$ cat src/rtl/serial_addsub_if.sv
// Handshake and operand/result bundle for the bit-serial adder/subtractor.
// The master drives the request, and the slave (the datapath) returns the status and the result.
interface serial_addsub_if #(
  parameter int WIDTH = 8
);
  logic             start;
  logic             sub;
  logic [WIDTH-1:0] a;
  logic [WIDTH-1:0] b;
  logic             busy;
  logic             done;
  logic [WIDTH-1:0] s;
  logic             c;
  logic             v;

  modport master (output start, sub, a, b, input  busy, done, s, c, v);
  modport slave  (input  start, sub, a, b, output busy, done, s, c, v);
endinterface

$ cat src/rtl/serial_addsub.sv
// Bit-serial add/subtract, processed LSB first. One full-adder slice (two half adders and an OR) plus a carry FF.
// Subtraction is computed as A + ~B + 1: the operand is inverted at load time and the carry FF is preset to 1.
module serial_addsub #(
  parameter int WIDTH = 8
) (
  input  logic            clk_i,
  input  logic            rst_i,
  serial_addsub_if.slave  bus
);
  localparam int CW = (WIDTH > 2) ? $clog2(WIDTH) : 1;
  localparam logic [CW-1:0] LAST = CW'(WIDTH - 1);

  typedef enum logic [1:0] {IDLE, RUN, FIN} state_e;

  state_e           state_q, state_d;
  logic [WIDTH-1:0] a_q, a_d;
  logic [WIDTH-1:0] b_q, b_d;
  logic [WIDTH-1:0] res_q, res_d;
  logic [CW-1:0]    cnt_q, cnt_d;
  logic             cy_q, cy_d;
  logic             mode_q, mode_d;
  logic [WIDTH-1:0] s_q, s_d;
  logic             c_q, c_d;
  logic             v_q, v_d;
  logic             busy_q, busy_d;
  logic             done_q, done_d;

  // Full-adder slice built from two half adders.
  logic ha1_s, ha1_c, ha2_c, sum_bit, cy_nx;
  assign ha1_s   = a_q[0] ^ b_q[0];
  assign ha1_c   = a_q[0] & b_q[0];
  assign sum_bit = ha1_s ^ cy_q;
  assign ha2_c   = ha1_s & cy_q;
  assign cy_nx   = ha1_c | ha2_c;

  always_comb begin
    state_d = state_q;
    a_d     = a_q;
    b_d     = b_q;
    res_d   = res_q;
    cnt_d   = cnt_q;
    cy_d    = cy_q;
    mode_d  = mode_q;
    s_d     = s_q;
    c_d     = c_q;
    v_d     = v_q;
    case (state_q)
      IDLE: begin
        if (bus.start) begin
          a_d     = bus.a;
          b_d     = bus.sub ? ~bus.b : bus.b;
          cy_d    = bus.sub;
          mode_d  = bus.sub;
          cnt_d   = '0;
          state_d = RUN;
        end
      end
      RUN: begin
        res_d = {sum_bit, res_q[WIDTH-1:1]};
        a_d   = a_q >> 1;
        b_d   = b_q >> 1;
        cy_d  = cy_nx;
        cnt_d = cnt_q + CW'(1);
        if (cnt_q == LAST) begin
          // cy_q here is the carry into the MSB, which is needed for the signed overflow check.
          state_d = FIN;
          s_d     = {sum_bit, res_q[WIDTH-1:1]};
          c_d     = cy_nx ^ mode_q;
          v_d     = cy_nx ^ cy_q;
        end
      end
      FIN:     state_d = IDLE;
      default: state_d = IDLE;
    endcase
    busy_d = (state_d == RUN);
    done_d = (state_d == FIN);
  end

  always_ff @(posedge clk_i or posedge rst_i) begin
    if (rst_i) begin
      state_q <= IDLE;
      a_q     <= '0;
      b_q     <= '0;
      res_q   <= '0;
      cnt_q   <= '0;
      cy_q    <= 1'b0;
      mode_q  <= 1'b0;
      s_q     <= '0;
      c_q     <= 1'b0;
      v_q     <= 1'b0;
      busy_q  <= 1'b0;
      done_q  <= 1'b0;
    end else begin
      state_q <= state_d;
      a_q     <= a_d;
      b_q     <= b_d;
      res_q   <= res_d;
      cnt_q   <= cnt_d;
      cy_q    <= cy_d;
      mode_q  <= mode_d;
      s_q     <= s_d;
      c_q     <= c_d;
      v_q     <= v_d;
      busy_q  <= busy_d;
      done_q  <= done_d;
    end
  end

  assign bus.busy = busy_q;
  assign bus.done = done_q;
  assign bus.s    = s_q;
  assign bus.c    = c_q;
  assign bus.v    = v_q;
endmodule

$ cat src/flat_wrapper.sv
// flat-port wrapper written by rule: the top's interface ports become plain ports
module serial_addsub_flat 
#(
  parameter int WIDTH = 8
)
  (clk_i, rst_i, bus_start, bus_sub, bus_a, bus_b, bus_busy, bus_done, bus_s, bus_c, bus_v);
  serial_addsub_if #(.WIDTH(WIDTH)) bus_i ();
  input  logic clk_i;
  input  logic rst_i;
  input wire logic [$bits(bus_i.start)-1:0] bus_start;
  input wire logic [$bits(bus_i.sub)-1:0] bus_sub;
  input wire logic [$bits(bus_i.a)-1:0] bus_a;
  input wire logic [$bits(bus_i.b)-1:0] bus_b;
  output wire logic [$bits(bus_i.busy)-1:0] bus_busy;
  output wire logic [$bits(bus_i.done)-1:0] bus_done;
  output wire logic [$bits(bus_i.s)-1:0] bus_s;
  output wire logic [$bits(bus_i.c)-1:0] bus_c;
  output wire logic [$bits(bus_i.v)-1:0] bus_v;
  assign bus_i.start = bus_start;
  assign bus_i.sub = bus_sub;
  assign bus_i.a = bus_a;
  assign bus_i.b = bus_b;
  assign bus_busy = bus_i.busy;
  assign bus_done = bus_i.done;
  assign bus_s = bus_i.s;
  assign bus_c = bus_i.c;
  assign bus_v = bus_i.v;
  serial_addsub #(.WIDTH(WIDTH)) u_core (.clk_i(clk_i), .rst_i(rst_i), .bus(bus_i));
endmodule
$ cat config.mk
export PLATFORM = ihp-sg13g2
export DESIGN_NAME = serial_addsub_flat
export DESIGN_NICKNAME = d
export VERILOG_FILES = /design/src/rtl/serial_addsub_if.sv /design/src/rtl/serial_addsub.sv /design/src/flat_wrapper.sv
export SDC_FILE = /design/constraint.sdc
export NUM_CORES = 1
export LEC_CHECK = 0
export ABC_CLOCK_PERIOD_IN_PS = 2900
export BUFFER_PORTS_ARGS = -buffer_cell sg13g2_buf_2
export CORE_UTILIZATION = 59
export DETAILED_ROUTE_END_ITERATION = 10
export PLACE_DENSITY = 0.87
export SYNTH_ARGS = -nofsm -noshare
export SYNTH_HDL_FRONTEND = slang
export SYNTH_SLANG_ARGS = --single-unit
$ cat constraint.sdc
create_clock -name clk_i -period 2.9 [get_ports clk_i]
set_input_delay 0.435 -clock clk_i [delete_from_list [all_inputs] [get_ports clk_i]]
set_output_delay 0.435 -clock clk_i [all_outputs]
set_load 0.01 [all_outputs]
$ cat ihp-sg13g2_excerpts/config.mk
# Some lines of ihp-sg13g2/config.mk
# A value set with ?= is a default, which the design's own settings replace.
export DONT_USE_CELLS += \
sg13g2_lgcp_1 \
sg13g2_sighold \
sg13g2_slgcp_1 \
sg13g2_dfrbp_2
export CORE_MARGIN ?= 17.5
export PLACE_DENSITY ?= 0.65
export MIN_ROUTING_LAYER    ?= Metal2
export MAX_ROUTING_LAYER    ?= Metal5
$ cat ihp-sg13g2_excerpts/tech.lef
# Some lines of ihp-sg13g2/lef/sg13g2_tech.lef
LAYER Metal1
  TYPE ROUTING ;
  DIRECTION HORIZONTAL ;
  PITCH 0.42 ;
  WIDTH 0.16 ;
END Metal1
LAYER Metal2
  TYPE ROUTING ;
  DIRECTION VERTICAL ;
  PITCH 0.48 ;
  WIDTH 0.20 ;
END Metal2
LAYER Metal3
  TYPE ROUTING ;
  DIRECTION HORIZONTAL ;
  PITCH 0.42 ;
  WIDTH 0.20 ;
END Metal3
LAYER Metal4
  TYPE ROUTING ;
  DIRECTION VERTICAL ;
  PITCH 0.48 ;
  WIDTH 0.20 ;
END Metal4
LAYER Metal5
  TYPE ROUTING ;
  DIRECTION HORIZONTAL ;
  PITCH 0.42 ;
  WIDTH 0.20 ;
END Metal5
# Some lines of ihp-sg13g2/lef/sg13g2_stdcell.lef
SITE CoreSite
  CLASS CORE ;
  SIZE 0.48 BY 3.78 ;
END CoreSite
$ cat ihp-sg13g2_excerpts/setRC.tcl
# Some lines of ihp-sg13g2/setRC.tcl
# Resistance in kohm and capacitance in pF, per um of wire. Final timing uses extracted values instead.
set_layer_rc -layer Metal2 -resistance 2.53519E-03 -capacitance 1.69121E-04
set_layer_rc -layer Metal3 -resistance 1.54329E-03 -capacitance 1.82832E-04
set_layer_rc -layer Metal4 -resistance 6.31424E-04 -capacitance 1.66454E-04
set_layer_rc -layer Metal5 -resistance 6.84051E-04 -capacitance 8.57431E-05
set_wire_rc -signal -resistance 2.07259E-03 -capacitance 1.73072E-04
set_wire_rc -clock -resistance 2.48603E-03 -capacitance 1.44812E-04
$ cat ihp-sg13g2_excerpts/cells.lib
/* An excerpt, not the whole library; the values are those that the flow read. It holds, for a
   selection of cell families, the type with the most instances after synthesis. Some cells of the
   worst setup path after synthesis are included. Delay tables are given for some arcs of that path,
   cut to the rows and columns near its slews and loads. Of an arc's conditions, only those that set
   its delay on the path are kept. Further tables are examples, with their first few index points
   only. Everything else is left out. */
/* ihp-sg13g2/lib/sg13g2_stdcell_typ_1p20V_25C.lib */
library (sg13g2_stdcell_typ_1p20V_25C) {
  delay_model : table_lookup;
  capacitive_load_unit (1,pf);
  leakage_power_unit : "1pW";
  time_unit : "1ns";
  voltage_unit : "1V";
  nom_temperature : 25;
  nom_voltage : 1.2;
  operating_conditions (sg13g2_stdcell_typ_1p20V_25C) {
    process : 1;
    temperature : 25;
    voltage : 1.2;
  }
  power_lut_template (POWER_7x7ds1) {
    variable_1 : input_transition_time;
    variable_2 : total_output_net_capacitance;
  }
  lu_table_template (TIMING_DELAY_7x7ds1) {
    variable_1 : input_net_transition;
    variable_2 : total_output_net_capacitance;
  }
  power_lut_template (passive_POWER_7x1ds1) {
    variable_1 : input_transition_time;
  }
  cell (sg13g2_a22oi_1) {
    area : 10.8486;
    cell_leakage_power : 138.865;
    pin (Y) {
      direction : "output";
      function : "!((A1*A2)+(B1*B2))";
      max_capacitance : 0.3;
      timing () {
        related_pin : "B1";
        timing_sense : negative_unate;
        timing_type : combinational;
        when : "(A1 * !A2)";
        cell_fall (TIMING_DELAY_7x7ds1) {
          index_1 ("0.0966, 0.174");
          index_2 ("0.001, 0.0234");
          values ( \
            "0.0650739, 0.169775", \
            "0.0807496, 0.201356" \
          );
        }
      }
    }
    pin (A1) {
      direction : "input";
      capacitance : 0.00310361;
      rise_capacitance : 0.00308057;
      fall_capacitance : 0.00312665;
    }
    pin (A2) {
      direction : "input";
      capacitance : 0.00309569;
      rise_capacitance : 0.00314706;
      fall_capacitance : 0.00304433;
    }
    pin (B1) {
      direction : "input";
      capacitance : 0.00303787;
      rise_capacitance : 0.00317505;
      fall_capacitance : 0.0029007;
    }
    pin (B2) {
      direction : "input";
      capacitance : 0.00301539;
      rise_capacitance : 0.00307879;
      fall_capacitance : 0.002952;
    }
  }
  cell (sg13g2_buf_1) {
    area : 7.2576;
    pin (X) {
      direction : "output";
      function : "A";
      max_capacitance : 0.3;
      timing () {
        related_pin : "A";
        timing_sense : positive_unate;
        timing_type : combinational;
        cell_rise (TIMING_DELAY_7x7ds1) {
          index_1 ("0.0966, 0.174");
          index_2 ("0.001, 0.0234, 0.039");
          values ( \
            "0.0829743, 0.149228, 0.192875", \
            "0.103788, 0.170779, 0.214343" \
          );
        }
      }
    }
    pin (A) {
      direction : "input";
      capacitance : 0.00226339;
      rise_capacitance : 0.00229273;
      fall_capacitance : 0.00223405;
    }
  }
  cell (sg13g2_dfrbpq_1) {
    area : 48.9888;
    cell_leakage_power : 510.516;
    pin (Q) {
      direction : "output";
      function : "IQ";
      max_capacitance : 0.3;
    }
    pin (CLK) {
      direction : "input";
      capacitance : 0.00276968;
      rise_capacitance : 0.00296935;
      fall_capacitance : 0.00253673;
      internal_power () {
        rise_power (passive_POWER_7x1ds1) {
          index_1 ("0.0186, 0.0966");
          values ( \
            "0.0110468, 0.0106605" \
          );
        }
      }
    }
    pin (D) {
      direction : "input";
      capacitance : 0.00141962;
      rise_capacitance : 0.00140953;
      fall_capacitance : 0.00142972;
    }
    pin (RESET_B) {
      direction : "input";
      capacitance : 0.00508666;
      rise_capacitance : 0.00509659;
      fall_capacitance : 0.00507838;
    }
    ff (IQ,IQN) {
      clear : "RESET_B'";
      clocked_on : "CLK";
      next_state : "D";
    }
  }
  cell (sg13g2_mux2_1) {
    area : 18.144;
    cell_leakage_power : 246.339;
    pin (X) {
      direction : "output";
      function : "(!S*A0)+(S*A1)";
      max_capacitance : 0.3;
      internal_power () {
        related_pin : "S";
        rise_power (POWER_7x7ds1) {
          index_1 ("0.0186, 0.0966, 0.174");
          index_2 ("0.001, 0.0234");
          values ( \
            "0.00907677, 0.00945737", \
            "0.00898543, 0.00934673", \
            "0.00895423, 0.00924473" \
          );
        }
      }
    }
    pin (A0) {
      direction : "input";
      capacitance : 0.00278055;
      rise_capacitance : 0.00282301;
      fall_capacitance : 0.00273808;
    }
    pin (A1) {
      direction : "input";
      capacitance : 0.00288461;
      rise_capacitance : 0.0029269;
      fall_capacitance : 0.00284232;
    }
    pin (S) {
      direction : "input";
      capacitance : 0.00505031;
      rise_capacitance : 0.00509659;
      fall_capacitance : 0.00500403;
    }
  }
  cell (sg13g2_nor2b_1) {
    area : 9.072;
    pin (Y) {
      direction : "output";
      function : "!(A+!B_N)";
      max_capacitance : 0.3;
      timing () {
        related_pin : "B_N";
        timing_sense : positive_unate;
        timing_type : combinational;
        cell_rise (TIMING_DELAY_7x7ds1) {
          index_1 ("0.0186, 0.0966");
          index_2 ("0.001, 0.0234");
          values ( \
            "0.0718906, 0.203199", \
            "0.105429, 0.236985" \
          );
        }
      }
    }
    pin (A) {
      direction : "input";
      capacitance : 0.00292348;
      rise_capacitance : 0.00299738;
      fall_capacitance : 0.00284958;
    }
    pin (B_N) {
      direction : "input";
      capacitance : 0.00226593;
      rise_capacitance : 0.00229613;
      fall_capacitance : 0.00223574;
    }
  }
  cell (sg13g2_o21ai_1) {
    area : 9.072;
    cell_leakage_power : 126.64;
    pin (Y) {
      direction : "output";
      function : "!((A1+A2)*B1)";
      max_capacitance : 0.3;
      timing () {
        related_pin : "A2";
        timing_sense : negative_unate;
        timing_type : combinational;
        cell_rise (TIMING_DELAY_7x7ds1) {
          index_1 ("0.0186, 0.0966");
          index_2 ("0.001, 0.0234");
          values ( \
            "0.0584838, 0.216364", \
            "0.0878974, 0.251992" \
          );
        }
      }
    }
    pin (A1) {
      direction : "input";
      capacitance : 0.00337155;
      rise_capacitance : 0.00346418;
      fall_capacitance : 0.00327892;
    }
    pin (A2) {
      direction : "input";
      capacitance : 0.0033406;
      rise_capacitance : 0.00352754;
      fall_capacitance : 0.00315366;
    }
    pin (B1) {
      direction : "input";
      capacitance : 0.00320963;
      rise_capacitance : 0.00329962;
      fall_capacitance : 0.00311964;
    }
  }
}
# After elaboration in Yosys (flattened, before gate mapping)
# Index checks and enable logic that the tools add are counted.
# totals
ff_bits	43
output_inout_bits	12
# op_classes
addsub	1
n_eq_ne	5
n_mux	12
bitwise_logic	8
n_reduce_logical	5
# op_table
cell	count
8-bit case mux with 2 select lines	2
8-bit 2-to-1 mux	3
8-bit NOT	1
3-bit case mux with 2 select lines	1
2-bit AND reduction	3
2-bit by 1-bit equality test with 1-bit output, second input constant	2
2-bit 2-to-1 mux	2
2-bit case mux with 2 select lines	1
1-bit bitwise XOR	4
3-bit by 1-bit adder with 3-bit output, second input constant	1
3-bit equality test, second input constant	1
3-bit 2-to-1 mux	1
1-bit AND	2
2-bit equality test, second input constant	1
2-bit zero test	1
2-bit inequality test, second input constant	1
1-bit case mux with 2 select lines	1
2-bit nonzero test	1
1-bit 2-to-1 mux	1
1-bit OR	1

# Logic depth before layout (Yosys ltp)
# depth
depth_word	4
ltp_mapped	7
depth_no_buf	4

# Worst setup path before layout
# No wires, ideal clock.
# synth_timing
kind	input -> register
from	in bus_start
to	reg u_core.b_q[0]
setup_time_ps	128
arrival_ps	949
slack_ps	1822
path_stages	4
n_path_buf	1
path_cell_list	nor2b_1 > buf_1 > a22oi_1 > o21ai_1
# synth_via
elab_chain_cells	2
# synth_lines
item	line_no	source
start: declaration	flat_wrapper.sv:10	input wire logic [$bits(bus_i.start)-1:0] bus_start;
2-bit inequality test (no line)	-	
2-bit AND reduction (no line)	-	
end signal: assignment	serial_addsub.sv:83	b_q <= '0;
end signal: assignment	serial_addsub.sv:96	b_q <= b_d;
end: declaration	serial_addsub.sv:17	logic [WIDTH-1:0] b_q, b_d;
# Every way passes these cells.
# A chain may end at the register's enable or synchronous reset.

# Worst setup path in the final report
# layout_timing
from	reg u_core.state_q[0]
to	reg u_core.a_q[5]
# layout_via
elab_chain_cells	3
word_cells_on_any_way	6
# layout_lines
item	line_no	source
start: declaration	serial_addsub.sv:15	state_e state_q, state_d;
start signal: assignment	serial_addsub.sv:94	state_q <= state_d;
2-bit by 1-bit equality test with 1-bit output / 2-bit zero test (equally long branches)	serial_addsub.sv:47	case (state_q)
2-bit nonzero test (no line) / 2-bit inequality test (equally long branches)	-	
2-bit AND reduction (no line)	-	
end signal: assignment	serial_addsub.sv:82	a_q <= '0;
end signal: assignment	serial_addsub.sv:95	a_q <= a_d;
end: declaration	serial_addsub.sv:16	logic [WIDTH-1:0] a_q, a_d;
# Several ways; a longest one is shown, not always the timed one.

# Use of the excerpt's cells after synthesis
# synth_cell_usage
lib_cell	count	area_um2
dfrbpq_1	40	1959.6
mux2_1	19	344.7
a22oi_1	18	195.3
o21ai_1	16	145.2
buf_1	8	58.1
nor2b_1	2	18.1
other types (16)	55	580.6
total	158	3301.5

# Cell delays on the worst setup path before layout
# No wires, ideal clock.
# synth_launch
kind	input -> register
port_arrival_ns	0.4350
# synth_arcs
lib_cell	pins	edge_in_out	input_slew_ns	load_pF	cell_delay_ns
nor2b_1	B_N to Y	rise to rise	0.0000	0.0176	0.1611
buf_1	A to X	rise to rise	0.1650	0.0313	0.1902
a22oi_1	B1 to Y	rise to fall	0.1362	0.0032	0.0839
o21ai_1	A2 to Y	fall to rise	0.0650	0.0014	0.0789
# synth_path_end
arrival_ns	0.9492
t_required_ns	2.7717
slack_ns	1.8225

==> out/results.txt <==
Tcrit/Tclk final: 0.402
Total gr overflow: 0
Gate Count Post-Synth: 158
Mapped Avg Cell Area: 20.9 um2
Inst Count DP: 195
FMAX: 858 MHz
Routed wl Metal4: 89 um
Die extent in y: 110 um
Pins Over Slew Limit: 0
Vias in the first global route: 1,341
Wl on Metal2: 2880 um
Slowest stage cell, crit path: nor2b_1
Via density: 6.41
N_taps: 0
CP Launch Point: u_core.state_q[0]$_DFF_PP0_
Post-synth cell types: 22
HP Start: u_core.a_q[1]$_DFFE_PP0P_
CP Launch Type: flop
Routed wl Metal3: 2250 um
Clk pin slew, worst setup/hold paths: 40 ps
Register area share after synthesis: 0.594
PwrDens: 506 nW/um2
# IOs: 32
Req. time, crit path: 2990 ps
Nets: 226
Hold Slack: 293 ps
Antenna viol nets, final: 0
Critical path class: flop to flop
GRT Util Overall: 0.0643
FP Rows: 19
Synth Register Bits: 40
Share of layout cells above drive strength 1: 0.201
Worst path bufs/invs: 2
Final hold vios: 0
Final Critical Period: 1170 ps
Cell mode on critical path: buf_1
Skew final: 4.18 ps
Post-synth net total: 178
# setup viols final: 0
Pre-antenna DRT Iters: 4
Root Buffer: buf_4
Fillcell total: 255
Fin cells: 204
CTS tree: done
Worst Setup End Kind: flop
Post-CTS setup buffers: 0
Leakage: 123 nW
Setup TNS Final: 0 ps
DRC Markers: 0
Multi-input logic area: 1150 um2
Diode count: 0
Post-cts sizing count: 0
Hold-fix buffers, CTS: 0
H-tree depth: 3
YS warnings: 1
CP max FO: 8
CORE AREA: 5340 um2
RSZ-0062 raised after global routing: no
Wire length per cell: 25.6 um
Wirelength, routed: 5220 um
Clk buf depth: 2
Max VDD drop: 0.00239 V
Synth Cell Area: 3300 um2
Max_cap viols: 0
First-pass GRT wire length: 8440 um
Min-Delay Path Class: flop to flop
Worst-Margin Slew: 299 ps
Die Wd: 110 um
Status: finished clean
Die Area: 12,100 um2
Initial antenna violation count: 0
Num CTS Buffers: 9
Worst skew pair latency: 220 ps
DR vias: 1,308
RePlAce Congestion: 0.485
CP Cell Sequence: buf_1 > nor2b_1 > buf_1 > a22oi_1 > o21ai_1
Area Overhead vs Synth: 11.6%
I/O Buffers: 31
Starting Density: 0.618
Largest net degree at the start of global routing: 9
CP max stage delay: 280 ps
RR Startpoint: u_core.state_q[0]$_DFF_PP0_
Clock sink count: 40
Rel. slew slack: 0.881
Iter 0 DRT Violations: 92
CP delay by family, top: buffers and inverters
Max-fanout violation count: 0
Reg area: 1960 um2
Dpl hpwl: 3970 um
Worst EP arrival: 1260 ps
## per-layer routing
metal | up-vias | GRT usage | part of all wire
Metal5 | - | 0 | 0
Metal2 | 602 | 0.177 | 0.55
Metal1 | 680 | - | -
Metal3 | 26 | 0.0914 | 0.43
Metal4 | 0 | 0 | 0.017
## state kept, by name, indices dropped and copies added (netlist names), 3 cells and up
name and cells:
u_core.cnt_q 3, u_core.bus.s 8, u_core.a_q 8, u_core.b_q 8, u_core.res_q 7
## layout by cell type (no fill, tap or decap)
| cell type | Yosys | final |
|---|---|---|
| a221oi_1 | 1 | 1 |
| dfrbpq_1 | 40 | 40 |
| nand4_1 | 1 | 1 |
| and2_1 | 1 | 1 |
| xor2_1 | 9 | 9 |
| nor2_1 | 6 | 6 |
| inv_1 | 7 | 7 |
| buf_2 | 0 | 31 |
| buf_4 | 0 | 9 |
| nor2b_2 | 1 | 1 |
| nor4_1 | 1 | 1 |
| and3_1 | 1 | 1 |
| or2_1 | 1 | 1 |
| nand2_1 | 16 | 16 |
| o21ai_1 | 16 | 16 |
| nor2b_1 | 2 | 2 |
| a21oi_1 | 4 | 4 |
| a22oi_1 | 18 | 18 |
| xnor2_1 | 2 | 2 |
| and4_1 | 1 | 1 |
| mux2_1 | 19 | 19 |
| buf_1 | 8 | 17 |
## per-stage QoR
stage / instance area [um2] / power (mW) / util / worst slack (ps)
5_1_grt: 3690 / 1.97 / 0.690 / 1620
6_report: 3690 / 1.87 / 0.690 / 1730
3_5_place_dp: 3560 / 1.65 / 0.666 / 1550
4_1_cts: 3690 / 1.88 / 0.690 / 1720
3_3_place_gp: 3560 / 1.62 / 0.666 / 1640
2_1_floorplan: 3300 / 1.52 / - / 1560
## cell families (layout without fill, tap and decap cells)
| kind of cell | after synthesis | after routing | synth area share |
|---|---|---|---|
| flip-flops | 40 | 40 | 0.594 |
| AND/OR/NAND/NOR | 31 | 31 | 0.0780 |
| multiplexers | 19 | 19 | 0.104 |
| AO/OA/AOI/OAI | 39 | 39 | 0.118 |
| XOR/XNOR | 11 | 11 | 0.0484 |
| buffers and inverters | 18 | 64 | 0.0572 |
## tightest hold or removal path: stages (launching register included)
cell	delay, ps
dfrbpq_1	180
nand2_1	40
o21ai_1	40
## Yosys cell counts
cell      instances  area [um2]
a22oi_1          18         195
nand4_1           1        10.9
and4_1            1        14.5
buf_1             8        58.1
nor2b_2           1        12.7
buf_16            1        45.4
a221oi_1          1        14.5
nand2_1          16         116
a21oi_1           4        36.3
buf_8             2        47.2
nor4_1            1        10.9
and2_1            1        9.07
o21ai_1          16         145
nor2_1            6        43.5
or2_1             1        9.07
mux2_1           19         345
inv_1             7        38.1
nor2b_1           2        18.1
xnor2_1           2        29.0
xor2_1            9         131
dfrbpq_1         40        1960
and3_1            1        12.7
## final timing paths
kind                       cells past startpoint                          end  slack [ps]
max                                            5    u_core.a_q[5]$_DFFE_PP0P_        1730
min                                            2    u_core.a_q[1]$_DFFE_PP0P_         290
max in group asynchronous                      4  u_core.bus.s[0]$_DFFE_PP0P_        1880
max reg2reg                                    5    u_core.a_q[5]$_DFFE_PP0P_        1730
min reg2reg                                    2    u_core.a_q[1]$_DFFE_PP0P_         290
min in group asynchronous                      2  u_core.bus.s[7]$_DFFE_PP0P_         520
## power breakdown
group	internal, mW	switching [mW]	total (mW)
logic	0.247	0.213	0.460
clock network	0.113	0.110	0.224
registers	1.08	0.102	1.18
total	1.44	0.426	1.87
## layout make-up
| cell class | instances | share of cell area |
|---|---|---|
| Clock buffer | 9 | 0.0354 |
| Inverter | 7 | 0.0103 |
| Timing Repair Buffer | 48 | 0.110 |
| Multi-Input combinational cell | 100 | 0.313 |
| Sequential cell | 40 | 0.531 |
No activity file was read; power rests on OpenSTA's default activity.
